Note: the PDK is modified. The flow below ran on IHP SG13G2 with a modified .lib file, in which the cells' delays, pin capacitances and power were randomly rescaled. The results are therefore not those of the original IHP SG13G2. The other PDK files (.lef, .gds, wire RC) are unchanged.

### src/rtl/serial_subtractor_pkg.sv
// Shared types for the bit-serial subtractor.
// Holds the FSM state enum and the counter-width helper.
package serial_arith_pkg;

  typedef enum logic [1:0] {
    IDLE,
    LOAD,
    SHIFT,
    DONE
  } state_t;

  // Counter must reach WIDTH-1; sized per instance.
  function automatic int cnt_width(input int width);
    return $clog2(width) + 1;
  endfunction

endpackage

### src/rtl/serial_subtractor_if.sv
// Request/result bundle of the serial subtractor.
// master drives operands and start; slave returns result.
interface serial_subtractor_if #(
  parameter int WIDTH = 8
);
  logic             start;
  logic [WIDTH-1:0] A;
  logic [WIDTH-1:0] B;
  logic [WIDTH:0]   diff;
  logic             busy;
  logic             done;

  modport master (
    output start, A, B,
    input  diff, busy, done
  );

  modport slave (
    input  start, A, B,
    output diff, busy, done
  );
endinterface

### src/rtl/serial_subtractor_fs.sv
// 1-bit full subtractor: d = a - b - bin.
// Purely combinational; bout is the borrow out.
module fs (
  input  logic a,
  input  logic b,
  input  logic bin,
  output logic d,
  output logic bout
);
  assign d    = a ^ b ^ bin;
  assign bout = (~a & b) | (~(a ^ b) & bin);
endmodule

### src/rtl/serial_subtractor.sv
// LSB-first bit-serial subtractor, one bit per clock.
// Define SERIAL_SUB_SAT_EN for saturating underflow.
module serial_subtractor
  import serial_arith_pkg::*;
#(
  parameter int WIDTH = 8
) (
  input  logic                clk,
  input  logic                resetn,
  serial_subtractor_if.slave  bus
);

  localparam int CW = cnt_width(WIDTH);
  localparam int RW = WIDTH - 1;

  state_t           state;
  state_t           nxt;
  logic [WIDTH-1:0] a_sr;
  logic [WIDTH-1:0] b_sr;
  logic [RW-1:0]    r_sr;
  logic [CW-1:0]    cnt;
  logic             bin_q;
  logic             d;
  logic             bout;
  logic             last;
  logic [WIDTH:0]   res_wrap;
  logic [WIDTH:0]   res;
  logic [WIDTH:0]   diff_q;

  fs u_fs (
    .a    (a_sr[0]),
    .b    (b_sr[0]),
    .bin  (bin_q),
    .d    (d),
    .bout (bout)
  );

  assign last     = (cnt == CW'(WIDTH - 1));
  assign res_wrap = {bout, d, r_sr};

`ifdef SERIAL_SUB_SAT_EN
  assign res = bout ? {1'b1, {WIDTH{1'b0}}}
                    : res_wrap;
`else
  assign res = res_wrap;
`endif

  always_ff @(posedge clk or negedge resetn) begin
    if (!resetn) state <= IDLE;
    else         state <= nxt;
  end

  always_comb begin
    nxt = state;
    unique case (state)
      IDLE:  if (bus.start) nxt = LOAD;
      LOAD:  nxt = SHIFT;
      SHIFT: if (last) nxt = DONE;
      DONE:  nxt = IDLE;
      default: nxt = IDLE;
    endcase
  end

  // Result bits enter at the top so bit 0 ends up at r_sr[0].
  always_ff @(posedge clk or negedge resetn) begin
    if (!resetn) begin
      a_sr   <= '0;
      b_sr   <= '0;
      r_sr   <= '0;
      cnt    <= '0;
      bin_q  <= 1'b0;
      diff_q <= '0;
    end else begin
      unique case (state)
        LOAD: begin
          a_sr  <= bus.A;
          b_sr  <= bus.B;
          bin_q <= 1'b0;
          cnt   <= '0;
        end
        SHIFT: begin
          a_sr  <= a_sr >> 1;
          b_sr  <= b_sr >> 1;
          bin_q <= bout;
          cnt   <= cnt + CW'(1);
          r_sr  <= (r_sr >> 1) | (RW'(d) << (RW - 1));
          if (last) diff_q <= res;
        end
        default: ;
      endcase
    end
  end

  assign bus.diff = diff_q;
  assign bus.busy = (state == LOAD) || (state == SHIFT);
  assign bus.done = (state == DONE);

endmodule
### src/flat_wrapper.sv
// flat-port wrapper written by rule: the top's interface ports become plain ports
module serial_subtractor_flat import serial_arith_pkg::*;
#(
  parameter int WIDTH = 8
)
  (clk, resetn, bus_start, bus_A, bus_B, bus_diff, bus_busy, bus_done);
  serial_subtractor_if #(.WIDTH(WIDTH)) bus_i ();
  input  logic clk;
  input  logic resetn;
  input wire logic [$bits(bus_i.start)-1:0] bus_start;
  input wire logic [$bits(bus_i.A)-1:0] bus_A;
  input wire logic [$bits(bus_i.B)-1:0] bus_B;
  output wire logic [$bits(bus_i.diff)-1:0] bus_diff;
  output wire logic [$bits(bus_i.busy)-1:0] bus_busy;
  output wire logic [$bits(bus_i.done)-1:0] bus_done;
  assign bus_i.start = bus_start;
  assign bus_i.A = bus_A;
  assign bus_i.B = bus_B;
  assign bus_diff = bus_i.diff;
  assign bus_busy = bus_i.busy;
  assign bus_done = bus_i.done;
  serial_subtractor #(.WIDTH(WIDTH)) u_core (.clk(clk), .resetn(resetn), .bus(bus_i));
endmodule
### config.mk
export PLATFORM = ihp-sg13g2
export DESIGN_NAME = serial_subtractor_flat
export DESIGN_NICKNAME = d
export VERILOG_FILES = /design/src/rtl/serial_subtractor_pkg.sv /design/src/rtl/serial_subtractor_if.sv /design/src/rtl/serial_subtractor_fs.sv /design/src/rtl/serial_subtractor.sv /design/src/flat_wrapper.sv
export SDC_FILE = /design/constraint.sdc
export NUM_CORES = 1
export LEC_CHECK = 0
export ABC_AREA = 1
export BUFFER_PORTS_ARGS = -buffer_cell sg13g2_buf_2
export CORE_MARGIN = 20
export CORE_UTILIZATION = 50
export CTS_CLUSTER_SIZE = 7
export DETAILED_ROUTE_END_ITERATION = 10
export LIB_FILES = /design/modified/sg13g2_stdcell_typ_1p20V_25C.lib
export PLACE_DENSITY = 0.74
export SLEW_MARGIN = 10
export SYNTH_ARGS = -nofsm -noshare
export SYNTH_HDL_FRONTEND = slang
export SYNTH_SLANG_ARGS = --single-unit
### constraint.sdc
create_clock -name clk -period 1.73 [get_ports clk]
set_input_delay 0.0865 -clock clk [delete_from_list [all_inputs] [get_ports clk]]
set_output_delay 0.0865 -clock clk [all_outputs]
set_load 0.03 [all_outputs]
### ihp-sg13g2_excerpts/config.mk
# From ihp-sg13g2/config.mk (excerpt)
# A value set with ?= is a default, which the design's own settings replace.
export DONT_USE_CELLS += \
sg13g2_lgcp_1 \
sg13g2_sighold \
sg13g2_slgcp_1 \
sg13g2_dfrbp_2
export MIN_ROUTING_LAYER    ?= Metal2
export MAX_ROUTING_LAYER    ?= Metal5
### ihp-sg13g2_excerpts/tech.lef
# From ihp-sg13g2/lef/sg13g2_tech.lef (excerpt)
LAYER Metal1
  TYPE ROUTING ;
  DIRECTION HORIZONTAL ;
  PITCH 0.42 ;
  WIDTH 0.16 ;
END Metal1
LAYER Metal2
  TYPE ROUTING ;
  DIRECTION VERTICAL ;
  PITCH 0.48 ;
  WIDTH 0.20 ;
END Metal2
LAYER Metal3
  TYPE ROUTING ;
  DIRECTION HORIZONTAL ;
  PITCH 0.42 ;
  WIDTH 0.20 ;
END Metal3
LAYER Metal4
  TYPE ROUTING ;
  DIRECTION VERTICAL ;
  PITCH 0.48 ;
  WIDTH 0.20 ;
END Metal4
LAYER Metal5
  TYPE ROUTING ;
  DIRECTION HORIZONTAL ;
  PITCH 0.42 ;
  WIDTH 0.20 ;
END Metal5
# From ihp-sg13g2/lef/sg13g2_stdcell.lef (excerpt)
SITE CoreSite
  CLASS CORE ;
  SIZE 0.48 BY 3.78 ;
END CoreSite
### ihp-sg13g2_excerpts/setRC.tcl
# From ihp-sg13g2/setRC.tcl (excerpt)
# Resistance in kohm and capacitance in pF, per um of wire. Final timing uses extracted values instead.
set_layer_rc -layer Metal2 -resistance 2.53519E-03 -capacitance 1.69121E-04
set_layer_rc -layer Metal3 -resistance 1.54329E-03 -capacitance 1.82832E-04
set_layer_rc -layer Metal4 -resistance 6.31424E-04 -capacitance 1.66454E-04
set_layer_rc -layer Metal5 -resistance 6.84051E-04 -capacitance 8.57431E-05
set_wire_rc -signal -resistance 2.07259E-03 -capacitance 1.73072E-04
set_wire_rc -clock -resistance 2.48603E-03 -capacitance 1.44812E-04
### ihp-sg13g2_excerpts/modified/cells.lib
/* Modified .lib (not the original IHP SG13G2 values) */
/* An excerpt, not the whole library; the values are the modified ones that the flow read. It holds,
   for a selection of cell families, the type with the most total area after synthesis of run 1. It
   also covers part of the worst setup path after synthesis of run 1. Delay tables are given for
   some arcs of that path, cut to the rows and columns near its slews and loads. The other tables
   are samples, cut to their first index points. Everything else is left out. */
/* /design/modified/sg13g2_stdcell_typ_1p20V_25C.lib (modified) */
library (sg13g2_stdcell_typ_1p20V_25C) {
  delay_model : table_lookup;
  capacitive_load_unit (1,pf);
  leakage_power_unit : "1pW";
  time_unit : "1ns";
  voltage_unit : "1V";
  input_threshold_pct_fall : 50;
  input_threshold_pct_rise : 50;
  nom_voltage : 1.2;
  output_threshold_pct_fall : 50;
  output_threshold_pct_rise : 50;
  slew_lower_threshold_pct_fall : 20;
  slew_lower_threshold_pct_rise : 20;
  slew_upper_threshold_pct_fall : 80;
  slew_upper_threshold_pct_rise : 80;
  power_lut_template (POWER_7x7ds1) {
    variable_1 : input_transition_time;
    variable_2 : total_output_net_capacitance;
  }
  lu_table_template (TIMING_DELAY_7x7ds1) {
    variable_1 : input_net_transition;
    variable_2 : total_output_net_capacitance;
  }
  power_lut_template (passive_POWER_7x1ds1) {
    variable_1 : input_transition_time;
  }
  cell (sg13g2_a21oi_1) {
    area : 9.072;
    cell_leakage_power : 54.949;
    pin (Y) {
      direction : "output";
      function : "!((A1*A2)+B1)";
      timing () {
        related_pin : "A1";
        timing_sense : negative_unate;
        timing_type : combinational;
        cell_rise (TIMING_DELAY_7x7ds1) {
          index_1 ("0.0186, 0.0966, 0.174");
          index_2 ("0.001, 0.0234");
          values ( \
            "0.0567613, 0.216231", \
            "0.0879038, 0.255506", \
            "0.104951, 0.288527" \
          );
        }
      }
    }
    pin (A1) {
      direction : "input";
      capacitance : 0.00310434;
      rise_capacitance : 0.0030755;
      fall_capacitance : 0.00313318;
    }
    pin (A2) {
      direction : "input";
      capacitance : 0.00314097;
      rise_capacitance : 0.00318869;
      fall_capacitance : 0.00309325;
    }
    pin (B1) {
      direction : "input";
      capacitance : 0.00296464;
      rise_capacitance : 0.00303726;
      fall_capacitance : 0.00289202;
    }
  }
  cell (sg13g2_and2_1) {
    area : 9.072;
    cell_leakage_power : 96.327;
    pin (X) {
      direction : "output";
      function : "(A*B)";
      timing () {
        related_pin : "A";
        timing_sense : positive_unate;
        timing_type : combinational;
        cell_rise (TIMING_DELAY_7x7ds1) {
          index_1 ("0.0186, 0.0966");
          index_2 ("0.001, 0.0234");
          values ( \
            "0.0669605, 0.136433", \
            "0.0994721, 0.169927" \
          );
        }
      }
    }
    pin (A) {
      direction : "input";
      capacitance : 0.00211032;
      rise_capacitance : 0.00211183;
      fall_capacitance : 0.00210881;
    }
    pin (B) {
      direction : "input";
      capacitance : 0.00210498;
      rise_capacitance : 0.00214928;
      fall_capacitance : 0.00206067;
    }
  }
  cell (sg13g2_buf_2) {
    area : 9.072;
    cell_leakage_power : 136.159;
    pin (X) {
      direction : "output";
      function : "A";
      timing () {
        related_pin : "A";
        timing_sense : positive_unate;
        timing_type : combinational;
        cell_rise (TIMING_DELAY_7x7ds1) {
          index_1 ("0.0186, 0.0966");
          index_2 ("0.001, 0.0468, 0.078");
          values ( \
            "0.0723281, 0.162801, 0.219257", \
            "0.120626, 0.212493, 0.268888" \
          );
        }
      }
    }
    pin (A) {
      direction : "input";
      capacitance : 0.00201683;
      rise_capacitance : 0.00205051;
      fall_capacitance : 0.00198315;
    }
  }
  cell (sg13g2_dfrbpq_1) {
    area : 48.9888;
    cell_leakage_power : 403.308;
    pin (Q) {
      direction : "output";
      function : "IQ";
      timing () {
        related_pin : "CLK";
        timing_sense : non_unate;
        timing_type : rising_edge;
        cell_rise (TIMING_DELAY_7x7ds1) {
          index_1 ("0.0186, 0.0966, 0.174");
          index_2 ("0.001, 0.0234");
          values ( \
            "0.236031, 0.33455", \
            "0.292763, 0.39215", \
            "0.331524, 0.430727" \
          );
        }
      }
    }
    pin (CLK) {
      direction : "input";
      capacitance : 0.0026035;
      rise_capacitance : 0.00279119;
      fall_capacitance : 0.00238453;
      internal_power () {
        rise_power (passive_POWER_7x1ds1) {
          index_1 ("0.0186, 0.0966");
          values ( \
            "0.00651761, 0.00628969" \
          );
        }
      }
    }
    pin (D) {
      direction : "input";
      capacitance : 0.00133444;
      rise_capacitance : 0.00132496;
      fall_capacitance : 0.00134394;
    }
    pin (RESET_B) {
      direction : "input";
      capacitance : 0.00478146;
      rise_capacitance : 0.00479079;
      fall_capacitance : 0.00477368;
    }
    ff (IQ,IQN) {
      clear : "RESET_B'";
      clocked_on : "CLK";
      next_state : "D";
    }
  }
  cell (sg13g2_inv_1) {
    area : 5.4432;
    cell_leakage_power : 35.2818;
    pin (Y) {
      direction : "output";
      function : "!(A)";
      timing () {
        related_pin : "A";
        timing_sense : negative_unate;
        timing_type : combinational;
        cell_rise (TIMING_DELAY_7x7ds1) {
          index_1 ("0.0186, 0.0966, 0.174");
          index_2 ("0.001, 0.0234");
          values ( \
            "0.0257059, 0.106121", \
            "0.0497917, 0.159224", \
            "0.0618241, 0.201288" \
          );
        }
      }
      internal_power () {
        related_pin : "A";
        rise_power (POWER_7x7ds1) {
          index_1 ("0.0186, 0.0966");
          index_2 ("0.001, 0.0234");
          values ( \
            "0.000774369, 0.00099579", \
            "0.000774139, 0.000872534" \
          );
        }
      }
    }
    pin (A) {
      direction : "input";
      capacitance : 0.00266673;
      rise_capacitance : 0.00271486;
      fall_capacitance : 0.00261861;
    }
  }
  cell (sg13g2_nand2_1) {
    area : 7.2576;
    cell_leakage_power : 43.8726;
    pin (Y) {
      direction : "output";
      function : "!(A*B)";
    }
    pin (A) {
      direction : "input";
      capacitance : 0.00202015;
      rise_capacitance : 0.00204935;
      fall_capacitance : 0.00199095;
    }
    pin (B) {
      direction : "input";
      capacitance : 0.00208468;
      rise_capacitance : 0.00216722;
      fall_capacitance : 0.00200214;
    }
  }
  cell (sg13g2_nand2_2) {
    area : 10.8864;
    pin (Y) {
      direction : "output";
      function : "!(A*B)";
      timing () {
        related_pin : "A";
        timing_sense : negative_unate;
        timing_type : combinational;
        cell_fall (TIMING_DELAY_7x7ds1) {
          index_1 ("0.174, 0.3294, 0.6408");
          index_2 ("0.001, 0.0468");
          values ( \
            "0.100967, 0.343758", \
            "0.12748, 0.438236", \
            "0.165899, 0.579041" \
          );
        }
      }
      timing () {
        related_pin : "B";
        timing_sense : negative_unate;
        timing_type : combinational;
        cell_fall (TIMING_DELAY_7x7ds1) {
          index_1 ("0.0186, 0.0966");
          index_2 ("0.001, 0.0468");
          values ( \
            "0.0560115, 0.222419", \
            "0.0957837, 0.284156" \
          );
        }
      }
    }
    pin (A) {
      direction : "input";
      capacitance : 0.00391413;
      rise_capacitance : 0.00397895;
      fall_capacitance : 0.00384932;
    }
    pin (B) {
      direction : "input";
      capacitance : 0.00399919;
      rise_capacitance : 0.00416662;
      fall_capacitance : 0.00383176;
    }
  }
  cell (sg13g2_nor2_1) {
    area : 7.2576;
    cell_leakage_power : 68.8265;
    pin (Y) {
      direction : "output";
      function : "!(A+B)";
      internal_power () {
        related_pin : "B";
        rise_power (POWER_7x7ds1) {
          index_1 ("0.0186, 0.0966");
          index_2 ("0.001, 0.0234, 0.039");
          values ( \
            "0.00107351, 0.00127431, 0.00127551", \
            "0.00103342, 0.00115258, 0.00116964" \
          );
        }
      }
    }
    pin (A) {
      direction : "input";
      capacitance : 0.00243254;
      rise_capacitance : 0.00240974;
      fall_capacitance : 0.00245534;
    }
    pin (B) {
      direction : "input";
      capacitance : 0.00233525;
      rise_capacitance : 0.00239422;
      fall_capacitance : 0.00227627;
    }
  }
  cell (sg13g2_nor2b_1) {
    area : 9.072;
    pin (Y) {
      direction : "output";
      function : "!(A+!B_N)";
      timing () {
        related_pin : "A";
        timing_sense : negative_unate;
        timing_type : combinational;
        cell_rise (TIMING_DELAY_7x7ds1) {
          index_1 ("0.0966, 0.174, 0.3294");
          index_2 ("0.001, 0.0234");
          values ( \
            "0.0745652, 0.260301", \
            "0.0903889, 0.303107", \
            "0.111971, 0.377587" \
          );
        }
      }
    }
    pin (A) {
      direction : "input";
      capacitance : 0.00233878;
      rise_capacitance : 0.0023979;
      fall_capacitance : 0.00227966;
    }
    pin (B_N) {
      direction : "input";
      capacitance : 0.00181274;
      rise_capacitance : 0.0018369;
      fall_capacitance : 0.00178859;
    }
  }
  cell (sg13g2_o21ai_1) {
    area : 9.072;
    cell_leakage_power : 96.2464;
    pin (Y) {
      direction : "output";
      function : "!((A1+A2)*B1)";
      timing () {
        related_pin : "A1";
        timing_sense : negative_unate;
        timing_type : combinational;
        cell_rise (TIMING_DELAY_7x7ds1) {
          index_1 ("0.0186, 0.0966");
          index_2 ("0.001, 0.0234");
          values ( \
            "0.0929097, 0.310842", \
            "0.132534, 0.355884" \
          );
        }
      }
    }
    pin (A1) {
      direction : "input";
      capacitance : 0.00300068;
      rise_capacitance : 0.00308312;
      fall_capacitance : 0.00291824;
    }
    pin (A2) {
      direction : "input";
      capacitance : 0.00297313;
      rise_capacitance : 0.00313951;
      fall_capacitance : 0.00280676;
    }
    pin (B1) {
      direction : "input";
      capacitance : 0.00285657;
      rise_capacitance : 0.00293666;
      fall_capacitance : 0.00277648;
    }
  }
  cell (sg13g2_xnor2_1) {
    area : 14.5152;
    cell_leakage_power : 151.918;
    pin (Y) {
      direction : "output";
      function : "!(A^B)";
      timing () {
        related_pin : "A";
        timing_sense : non_unate;
        timing_type : combinational;
        cell_rise (TIMING_DELAY_7x7ds1) {
          index_1 ("0.0186, 0.0966, 0.174");
          index_2 ("0.001, 0.0234, 0.039");
          values ( \
            "0.0543961, 0.186415, 0.276347", \
            "0.0819378, 0.218583, 0.308879", \
            "0.0990472, 0.246367, 0.337443" \
          );
        }
      }
    }
    pin (A) {
      direction : "input";
      capacitance : 0.00421634;
      rise_capacitance : 0.00424124;
      fall_capacitance : 0.00419145;
    }
    pin (B) {
      direction : "input";
      capacitance : 0.00381623;
      rise_capacitance : 0.00383221;
      fall_capacitance : 0.00380026;
    }
  }
}
Results with the modified .lib:
# Cells and area after synthesis of run 1, for the excerpt's cell types
[synth_cell_usage] cell_type="dfrbpq_1" n=39 total_area_um2=1910.6
[synth_cell_usage] cell_type="nor2_1" n=24 total_area_um2=174.2
[synth_cell_usage] cell_type="inv_1" n=31 total_area_um2=168.7
[synth_cell_usage] cell_type="a21oi_1" n=18 total_area_um2=163.3
[synth_cell_usage] cell_type="o21ai_1" n=18 total_area_um2=163.3
[synth_cell_usage] cell_type="nor2b_1" n=10 total_area_um2=90.7
[synth_cell_usage] cell_type="nand2_1" n=9 total_area_um2=65.3
[synth_cell_usage] cell_type="xnor2_1" n=2 total_area_um2=29.0
[synth_cell_usage] cell_type="buf_2" n=3 total_area_um2=27.2
[synth_cell_usage] cell_type="nand2_2" n=2 total_area_um2=21.8
[synth_cell_usage] cell_type="and2_1" n=1 total_area_um2=9.1
[synth_cell_usage] cell_type="other types (7)" n=24 total_area_um2=253.4
[synth_cell_usage] cell_type="total" n=181 total_area_um2=3076.7

# Slew, load and delay along the worst setup path after synthesis of run 1
# OpenSTA, ideal clock, no wires.
[synth_launch] kind="register to register" launch_clk_at_ns=0.0000
[synth_path_arcs] cell_type="dfrbpq_1" arc="CLK->Q" edge_in_out="rise->rise" in_slew_ns=0.0000 fanout=4 output_load_pF=0.0122 arc_delay_ns=0.2715
[synth_path_arcs] cell_type="nand2_2" arc="B->Y" edge_in_out="rise->fall" in_slew_ns=0.0906 fanout=4 output_load_pF=0.0125 arc_delay_ns=0.1396
[synth_path_arcs] cell_type="nor3_2" arc="C->Y" edge_in_out="fall->rise" in_slew_ns=0.0972 fanout=10 output_load_pF=0.0317 arc_delay_ns=0.2720
[synth_path_arcs] cell_type="nand2_2" arc="A->Y" edge_in_out="rise->fall" in_slew_ns=0.2999 fanout=10 output_load_pF=0.0225 arc_delay_ns=0.2623
[synth_path_arcs] cell_type="nor2b_1" arc="A->Y" edge_in_out="fall->rise" in_slew_ns=0.2051 fanout=1 output_load_pF=0.0024 arc_delay_ns=0.1086
[synth_path_arcs] cell_type="nor2_1" arc="B->Y" edge_in_out="rise->fall" in_slew_ns=0.0909 fanout=1 output_load_pF=0.0013 arc_delay_ns=0.0548
[synth_capture] arrival_time_ns=1.1088 required_time_ns=1.5429 path_slack_ns=0.4341

Results with the modified .lib:
==> results of run 1 <==
-- state kept, by name (all words and copies together), names as in the netlist --
name / flops
u_core.a_sr: 8
u_core.b_sr: 8
u_core.bin_q: 1
u_core.bus.diff: 9
u_core.cnt: 4
u_core.r_sr: 7
u_core.state: 2
-- layer usage --
layer	vias up	track usage, %
Metal5	-	0
Metal4	0	0
Metal3	12	8.370
Metal2	595	13.87
Metal1	730	-
-- critical path, cell delays in order (launching register included) --
cell and delay (ns):
dfrbpq_1 0.31, inv_1 0.09, nor2_1 0.14, nor2_2 0.10
inv_2 0.10, buf_1 0.19, buf_2 0.20
-- area by class of cell --
| cell class | count | area (µm²) |
|---|---|---|
| fillers | 320 | 2312 |
| clock buffers | 9 | 130.6 |
| repair buffers | 53 | 439.1 |
| inverters | 32 | 176.0 |
| clock inverters | 1 | 5.443 |
| multi-input cells | 104 | 941.7 |
| flip-flops and latches | 39 | 1911 |
-- where the power goes --
part | internal [W] | switching (W)
logic | 0.000252 | 0.000556
clock network | 0.000153 | 0.000176
registers | 0.00104 | 0.000127
-- worst max-delay path by stage --
stage / from / to / slack (ns) / cells after the start
6_report: u_core.state[1]$_DFFE_PN0P_ / bus_busy / 0.23 / 6
5_1_grt: u_core.state[1]$_DFFE_PN0P_ / u_core.b_sr[3]$_DFFE_PN0P_ / 0.03 / 6
3_3_place_gp: u_core.cnt[0]$_DFFE_PN0P_ / u_core.bus.diff[8]$_DFFE_PN0P_ / 0.29 / 6
4_1_cts: u_core.state[0]$_DFFE_PN0P_ / bus_busy / 0.04 / 6
2_1_floorplan: u_core.cnt[0]$_DFFE_PN0P_ / u_core.bus.diff[0]$_DFFE_PN0P_ / 0.43 / 5
3_5_place_dp: u_core.cnt[0]$_DFFE_PN0P_ / u_core.bus.diff[8]$_DFFE_PN0P_ / 0.24 / 6
-- repair_timing --
item	CTS	global route
setup buffers	0	5
setup endpoints to repair	0	1
resized for setup	0	0
-- stage by stage --
stage	hold slack (ns)	worst slack, ns	power, W
5_1_grt	0.02492	0.02888	0.002485
3_5_place_dp	0.3449	0.2436	0.001973
6_report	0.04362	0.2310	0.002301
3_3_place_gp	0.3361	0.2932	0.001920
2_1_floorplan	0.2330	0.4341	0.001674
4_1_cts	0.03413	0.04183	0.002309
-- cells by family after synthesis --
logic type | Yosys count | share of synthesized area (%)
AO/OA/AOI/OAI | 51 | 15.90
AND/OR/NAND/NOR | 50 | 13.27
flip-flops | 39 | 62.10
buffers and inverters | 38 | 7.313
XOR/XNOR | 3 | 1.415
-- layout by cell type, fill, tap and decap left out --
cell type / n
dfrbpq_1: 39
inv_1: 32
buf_2: 30
nor2_1: 24
buf_1: 23
a21oi_1: 18
o21ai_1: 18
a22oi_1: 15
nor2b_1: 10
nand2_1: 9
buf_4: 9
nor2_2: 2
xnor2_1: 2
nand2_2: 2
inv_2: 1
xor2_1: 1
nor3_2: 1
nand3_1: 1
and2_1: 1
==> results.cfg, run 1 <==
[status]
status = finished, final reports clean

[worst_hold_path]
hold_depth = 3
whs_endpoint = u_core.a_sr[7]$_DFFE_PN0P_
min_from = bus_A[7]
min_path_type = primary input to register

[timing]
drv_slew = 0
fmax_mhz = 667.1
finalHoldViolCount = 0
setup_violations = 0
period_needed_ns = 1.499
tns_ns = 0
worst_slew_pin_slew_ns = 0.2672
slew-limit-headroom_pct = 89.35
fin_crit_sh_pct = 86.64
clock_skew_ns = 0.005648
rsz0062_at_grt = no
drv_fanout = 0

[clocking]
cts_buffers = 9
hold_buffers = 0
cts_buffer_depth = 2
worstSkewPairLatency_ns = 0.28
h-tree-depth = 3
cts.sinks = 39
cts_tree = done
clockRootBuffer = buf_4
path_clk_slew_ns = 0.05

[global_route]
grt_overflow_total = 0
antenna_found_initial = 0
grt_pass1_wl_um = 8352
grt_max_degree = 9
grt_pass1_vias = 1379
grt_use_total_pct = 5.383

[die]
dieWidth_um = 118.5
initial_core_util_pct = 52.02
die_area_um2 = 14030
die_y_um = 118.5
tapCellCount = 0
core-area_um2 = 5915
rows = 20
io_pins = 30

[synthesis]
synth_warnings = 1
synth-seq-area-share_pct = 62.10
syn_avg_cell_area_um2 = 17.00
synth_commonest_cells = dfrbpq_1, inv_1, nor2_1, a21oi_1, o21ai_1
synth_top_area_share_pct = 62.10
synth.most_common_cell = dfrbpq_1
syn_inst = 181
ys_types = 18
synthTopCellsByArea = dfrbpq_1, nor2_1, inv_1, a21oi_1, o21ai_1
ys_ff_latch = 39
syn-num-nets = 200
synth_flop_cell = dfrbpq_1
syn_area_um2 = 3077
yosysTopAreaCell = dfrbpq_1

[route]
wl_metal2_um = 2839
highest_layer = Metal4
dr.pass1.iters = 4
final_antenna_net_count = 0
drc = 0
routed-via-count = 1337
routed_wl_um = 5143
vias_per_cell = 5.618
wl_metal4_um = 31
wire_per_inst_um = 21.61
drt_iter0_markers = 51
metal3_length_um = 2272

[setup_path]
crit_arrival_ns = 1.41
r2r_cells = 6
r2r-end = u_core.b_sr[4]$_DFFE_PN0P_
critPathRequiredTime_ns = 1.64
cp-end-kind = primary output
crit_type = register to primary output
r2r-start = u_core.state[1]$_DFFE_PN0P_
startpoint_type = register
rrSetupSlack_ns = 0.23
cp_max_fo = 7

[finish]
final_area_um2 = 3603
drive_gt1_share_pct = 18.91
n_antenna_cell = 0
area_growth_pct = 17.10
stdcell_count = 238
nets = 258
postLayoutCoreUtil_pct = 60.92

[place]
dp.cells = 223
place.gp.congestion = 0.5040
placed_area_um2 = 3431
post-dp-hpwl_um = 4023
port_buffers = 29

[pwr]
p_leak_nw = 95.39
p_per_area_nw_per_um2 = 638.5
vdd_drop_max_mv = 9.379

[flow_run]
cap_violations = 0
No activity file was read; power rests on OpenSTA's default activity.
==> run 2, diff against run 1 <==
--- a/config.mk
+++ b/config.mk
@@ -11,8 +11,10 @@
 export CORE_UTILIZATION = 50
 export CTS_CLUSTER_SIZE = 7
 export DETAILED_ROUTE_END_ITERATION = 10
+export GPL_TIMING_DRIVEN = 0
 export LIB_FILES = /design/modified/sg13g2_stdcell_typ_1p20V_25C.lib
 export PLACE_DENSITY = 0.74
+export SETUP_SLACK_MARGIN = 0.4
 export SLEW_MARGIN = 10
 export SYNTH_ARGS = -nofsm -noshare
 export SYNTH_HDL_FRONTEND = slang
==> constraint.sdc (replaced) <==
create_clock -name clk -period 1.7 [get_ports clk]
set_input_delay 0.085 -clock clk [delete_from_list [all_inputs] [get_ports clk]]
set_output_delay 0.085 -clock clk [all_outputs]
set_load 0.03 [all_outputs]
Results with the modified .lib:
==> results.cfg, run 2 (same netlist as run 1, synthesis figures left out) <==
[setup_path]
r2r-start = u_core.state[1]$_DFFE_PN0P_
critical-path-max-stage-delay_ns = 0.29
setup.worst_path.start = u_core.state[1]$_DFFE_PN0P_
crit_arrival_ns = 1.38
critPathRequiredTime_ns = 1.81
crit_type = register to register
cp_slowest_cell = dfrbpq_2
cp-end-kind = register
cp_max_fo = 8
r2r_cells = 8
worst_setup_path_endpoint = u_core.bus.diff[8]$_DFFE_PN0P_
crit_family = buffers and inverters
rrSetupSlack_ns = 0.44
worstPathCellList = inv_2 -> nor2_2 -> buf_8 -> buf_1 -> nand2_2 -> buf_8 -> nor2b_2 -> nor2_2
cp.depth = 8
startpoint_type = register
r2r-end = u_core.bus.diff[8]$_DFFE_PN0P_
critPathBufInv = 4

[worst_hold_path]
min_path_type = primary input to register

[route]
vias_per_cell = 5.591
routed-via-count = 1420
drt_iter0_markers = 118
wire_per_inst_um = 22.76
dr.pass1.iters = 4
drc = 0
routed_wl_um = 5781
final_antenna_net_count = 0

[finish]
final_area_um2 = 4086
mostFrequentLayoutCell = dfrbpq_1
nets = 274
multiInputGateArea_um2 = 970.7
fillers = 292
final_cell_mix = dfrbpq_1, buf_2, inv_1, buf_1, nor2_1
n_antenna_cell = 0
largest_reg_flops = 9
seqCellArea_um2 = 1916
drive_gt1_share_pct = 29.92
area_growth_pct = 32.78
postLayoutCoreUtil_pct = 69.08

[global_route]
grt_overflow_total = 0
antenna_found_initial = 0
grt_max_degree = 9
grt_pass1_wl_um = 8690
grt_use_total_pct = 5.765
grt_pass1_vias = 1412

[die]
tapCellCount = 0
die_area_um2 = 14030
io_pins = 30
core-area_um2 = 5915
initial_core_util_pct = 52.02
rows = 20
die_y_um = 118.5
dieWidth_um = 118.5

[clocking]
cts_buffer_depth = 2
clockRootBuffer = buf_4
cts_tree = done
path_clk_slew_ns = 0.05
h-tree-depth = 3
cts.sinks = 39
worstSkewPairLatency_ns = 0.29
cts_buffers = 9

[timing]
holdWs_ns = 0.02723
tns_ns = 0
drv_slew = 0
worst_slew_pin_slew_ns = 0.2839
drv_fanout = 0
fin_crit_sh_pct = 74.29
slew-limit-headroom_pct = 88.68
fmax_mhz = 791.8
setup_violations = 0
finalHoldViolCount = 0
rsz0062_at_grt = yes
clock_skew_ns = 0.006205
period_needed_ns = 1.263

[place]
port_buffers = 29
place.gp.congestion = 0.5039
post-dp-hpwl_um = 3903
placed_area_um2 = 3449

[pwr]
p_leak_nw = 89.50
p_per_area_nw_per_um2 = 674.3
vdd_drop_max_mv = 6.790

[flow_run]
cap_violations = 0

[status]
status = finished, final reports clean
-- run 2: where the power goes --
group          switching [W]  total (W)  internal, W
registers           0.000124    0.00118      0.00106
clock network       0.000193   0.000348     0.000155
logic               0.000661    0.00122     0.000562
-- run 2: layout make-up --
cell class              instances  share of cell area [%]
plain buffers                   6                   3.286
clock buffers                   9                   3.197
clock inverters                 1                  0.1332
inverters                      32                   4.485
multi-input cells             104                   23.76
flip-flops and latches         39                   46.89
repair buffers                 63                   18.25
-- run 2: worst min-delay path by stage --
stage / start / endpoint / cells past startpoint
finish: bus_B[7] / u_core.b_sr[7]$_DFFE_PN0P_ / 3
global route: bus_B[7] / u_core.b_sr[7]$_DFFE_PN0P_ / 3
CTS: bus_B[7] / u_core.b_sr[7]$_DFFE_PN0P_ / 3
detailed placement: bus_B[7] / u_core.b_sr[7]$_DFFE_PN0P_ / 3
global placement: bus_A[7] / u_core.a_sr[7]$_DFFE_PN0P_ / 3
floorplan: resetn / u_core.a_sr[0]$_DFFE_PN0P_ / 0
-- run 2: worst min-delay path, delay by kind of cell --
kind / cells / cell delay, ns
AOI/OAI and AO/OA: 1 / 0.07
buffers and inverters: 2 / 0.11
-- run 2: stage by stage --
step	power [W]	instances	worst slack, ns
after detailed placement	0.002013	225	-0.1616
after global routing	0.002944	254	0.3711
after CTS	0.002530	247	0.3663
after floorplan	0.001704	181	0.4041
final	0.002755	254	0.4370
after global placement	0.001949	210	0.04212
-- run 2: layer usage --
metal   wire, µm  track usage, %
Metal2      3180           14.69
Metal3      2527           9.086
Metal4        73               0
Metal5         0               0
-- run 2: repair_timing --
action,in CTS,in global routing
hold buffers,0,0
gates cloned,0,0
setup endpoints to repair,36,32
pin swaps,5,7
resized for setup,31,25
setup buffers,12,7
==> run 3, diff against run 2 <==
--- a/config.mk
+++ b/config.mk
@@ -13,7 +13,7 @@
 export DETAILED_ROUTE_END_ITERATION = 10
 export GPL_TIMING_DRIVEN = 0
 export LIB_FILES = /design/modified/sg13g2_stdcell_typ_1p20V_25C.lib
-export PLACE_DENSITY = 0.74
+export PLACE_DENSITY = 0.77
 export SETUP_SLACK_MARGIN = 0.4
 export SLEW_MARGIN = 10
 export SYNTH_ARGS = -nofsm -noshare
==> constraint.sdc (replaced) <==
create_clock -name clk -period 1.1 [get_ports clk]
set_input_delay 0.055 -clock clk [delete_from_list [all_inputs] [get_ports clk]]
set_output_delay 0.055 -clock clk [all_outputs]
set_load 0.03 [all_outputs]
Results with the modified .lib:
==> results.cfg, run 3 (same netlist as run 1, synthesis figures left out) <==
[status]
status = finished with violations
violations = negative setup slack

[finish]
final_cell_mix = inv_1, buf_2, buf_1, dfrbpq_1, buf_8
nets = 281
postLayoutCoreUtil_pct = 75.55
final_area_um2 = 4469
n_antenna_cell = 0
stdcell_count = 266
mostFrequentLayoutCell = inv_1
largest_reg_flops = 9
area_growth_pct = 45.22
drive_gt1_share_pct = 36.47

[die]
die_area_um2 = 14030
dieWidth_um = 118.5
die_y_um = 118.5
initial_core_util_pct = 52.02
io_pins = 30
rows = 20
core-area_um2 = 5915
tapCellCount = 0

[pwr]
seq_power_share_pct = 38.8
p_per_area_nw_per_um2 = 1085
clockPowerShare_pct = 12.2
p_comb_share_pct = 49.0
vdd_drop_max_mv = 7.831
power.switching_w = 0.001687
p_int_w = 0.003160
p_leak_nw = 88.64
p_sw_share_pct = 34.80

[global_route]
antenna_found_initial = 0
grt_use_total_pct = 6.515
grt_overflow_total = 0
grt_max_degree = 9
grt_pass1_vias = 1557
grt_pass1_wl_um = 9727

[worst_hold_path]
min_path_type = primary input to register
whs_endpoint = u_core.b_sr[7]$_DFFE_PN0P_
hold_depth = 3
min_from = bus_B[7]

[timing]
drv_fanout = 0
period_needed_ns = 1.271
slew-limit-headroom_pct = 88.28
clock_skew_ns = 0.005764
rsz0062_at_grt = yes
drv_slew = 0
setup_violations = 39
holdWs_ns = 0.01656
worst_slew_pin_slew_ns = 0.2938
fmax_mhz = 786.5
finalHoldViolCount = 0
fin_crit_sh_pct = 115.6
fin_ws_ns = -0.1714

[clocking]
worstSkewPairLatency_ns = 0.29
h-tree-depth = 3
cts_tree = done
cts.sinks = 39
cts_buffer_depth = 2
clockRootBuffer = buf_4
cts_buffers = 9
path_clk_slew_ns = 0.05

[setup_path]
startpoint_type = register
worstPathCellList = inv_2 -> nor2_2 -> nor2_2 -> inv_4 -> buf_16 -> buf_16 -> buf_8 -> o21ai_1
crit_type = register to register
rrSetupSlack_ns = -0.17
critical-path-max-stage-delay_ns = 0.30
r2r-end = u_core.b_sr[0]$_DFFE_PN0P_
critPathRequiredTime_ns = 1.17
cp_slowest_cell = dfrbpq_2
crit_arrival_ns = 1.35
cp_max_fo = 4
r2r_cells = 8
cp-end-kind = register
r2r-start = u_core.state[0]$_DFFE_PN0P_

[flow_run]
cap_violations = 0

[route]
final_antenna_net_count = 0
drc = 0
wire_per_inst_um = 24.42
routed-via-count = 1473
vias_per_cell = 5.538
dr.pass1.iters = 4
drt_iter0_markers = 72
routed_wl_um = 6495

[place]
place.gp.congestion = 0.4946
place_ws_ns = -0.5120
post-dp-hpwl_um = 3935
dp.cells = 224
port_buffers = 29
placed_area_um2 = 3578
run 3: changes by cell type in the layout (fill, tap and decap cells not counted), moves of 2 or more:
cell           change
a21oi_2            +4
dfrbpq_1          -10
dfrbpq_2          +10
buf_8             +11
nand2_2            +2
buf_16             +2
a21oi_1            -4
buf_1              +5
nand2_1            -2
dlygate4sd3_1      +2
buf_4              -2
buf_2              -6
run 3: stage by stage:
step / setup TNS (ns) / power (W)
6_report: -3.983 / 0.004848
4_1_cts: -3.508 / 0.004661
3_3_place_gp: -8.592 / 0.003212
2_1_floorplan: -1.688 / 0.002833
5_1_grt: -6.671 / 0.005169
3_5_place_dp: -9.466 / 0.003310
run 3: power by group through the flow:
stage / Clock (W) / Combinational, W / Sequential [W]
finish: 0.000592 / 0.00238 / 0.00188
global route: 0.000663 / 0.00259 / 0.00192
CTS: 0.000597 / 0.00220 / 0.00186
global placement: 0 / 0.00138 / 0.00183
detailed placement: 0 / 0.00146 / 0.00185
floorplan: 0 / 0.000874 / 0.00196
run 3: worst max-delay path: cells and delay by family, from the launching register on:
family          cells  cell delay (ns)
compound gates      1             0.14
buf+inv             5             0.41
flops               1             0.30
simple gates        2             0.21
run 3: worst max-delay path by stage:
stage / from / end / slack (ns) / cells after the start
floorplan: u_core.cnt[0]$_DFFE_PN0P_ / u_core.bus.diff[0]$_DFFE_PN0P_ / -0.17 / 5
global placement: u_core.cnt[0]$_DFFE_PN0P_ / u_core.bus.diff[1]$_DFFE_PN0P_ / -0.57 / 5
detailed placement: u_core.state[0]$_DFFE_PN0P_ / u_core.b_sr[6]$_DFFE_PN0P_ / -0.51 / 7
CTS: u_core.state[1]$_DFFE_PN0P_ / bus_busy / -0.15 / 7
global route: u_core.state[1]$_DFFE_PN0P_ / u_core.bus.diff[8]$_DFFE_PN0P_ / -0.24 / 8
finish: u_core.state[0]$_DFFE_PN0P_ / u_core.b_sr[0]$_DFFE_PN0P_ / -0.17 / 8
run 3: final cells by class:
type,instances,area (µm²)
timing repair buffer,70,1023
clock buffer,14,166.9
clock inverter,1,5.443
inverter,32,183.3
sequential,39,1934
buffer,6,156.0
fill,223,1446
multi-input combinational,104,999.7
run 3: what timing repair did:
item / in CTS / in global routing
gates resized for setup: 69 / 13
hold endpoints to repair: 1 / 1
pin swaps: 6 / 8
hold buffers: 1 / 1
setup buffers: 23 / 2
endpoints found under the setup margin: 66 / 50
run 3: per-layer routing:
| layer | global-route usage, % | vias up | wire length (µm) |
|---|---|---|---|
| Metal1 | - | 786 | - |
| Metal2 | 17.84 | 662 | 3720 |
| Metal5 | 0 | - | 0 |
| Metal4 | 0 | 0 | 108 |
| Metal3 | 9.342 | 25 | 2666 |
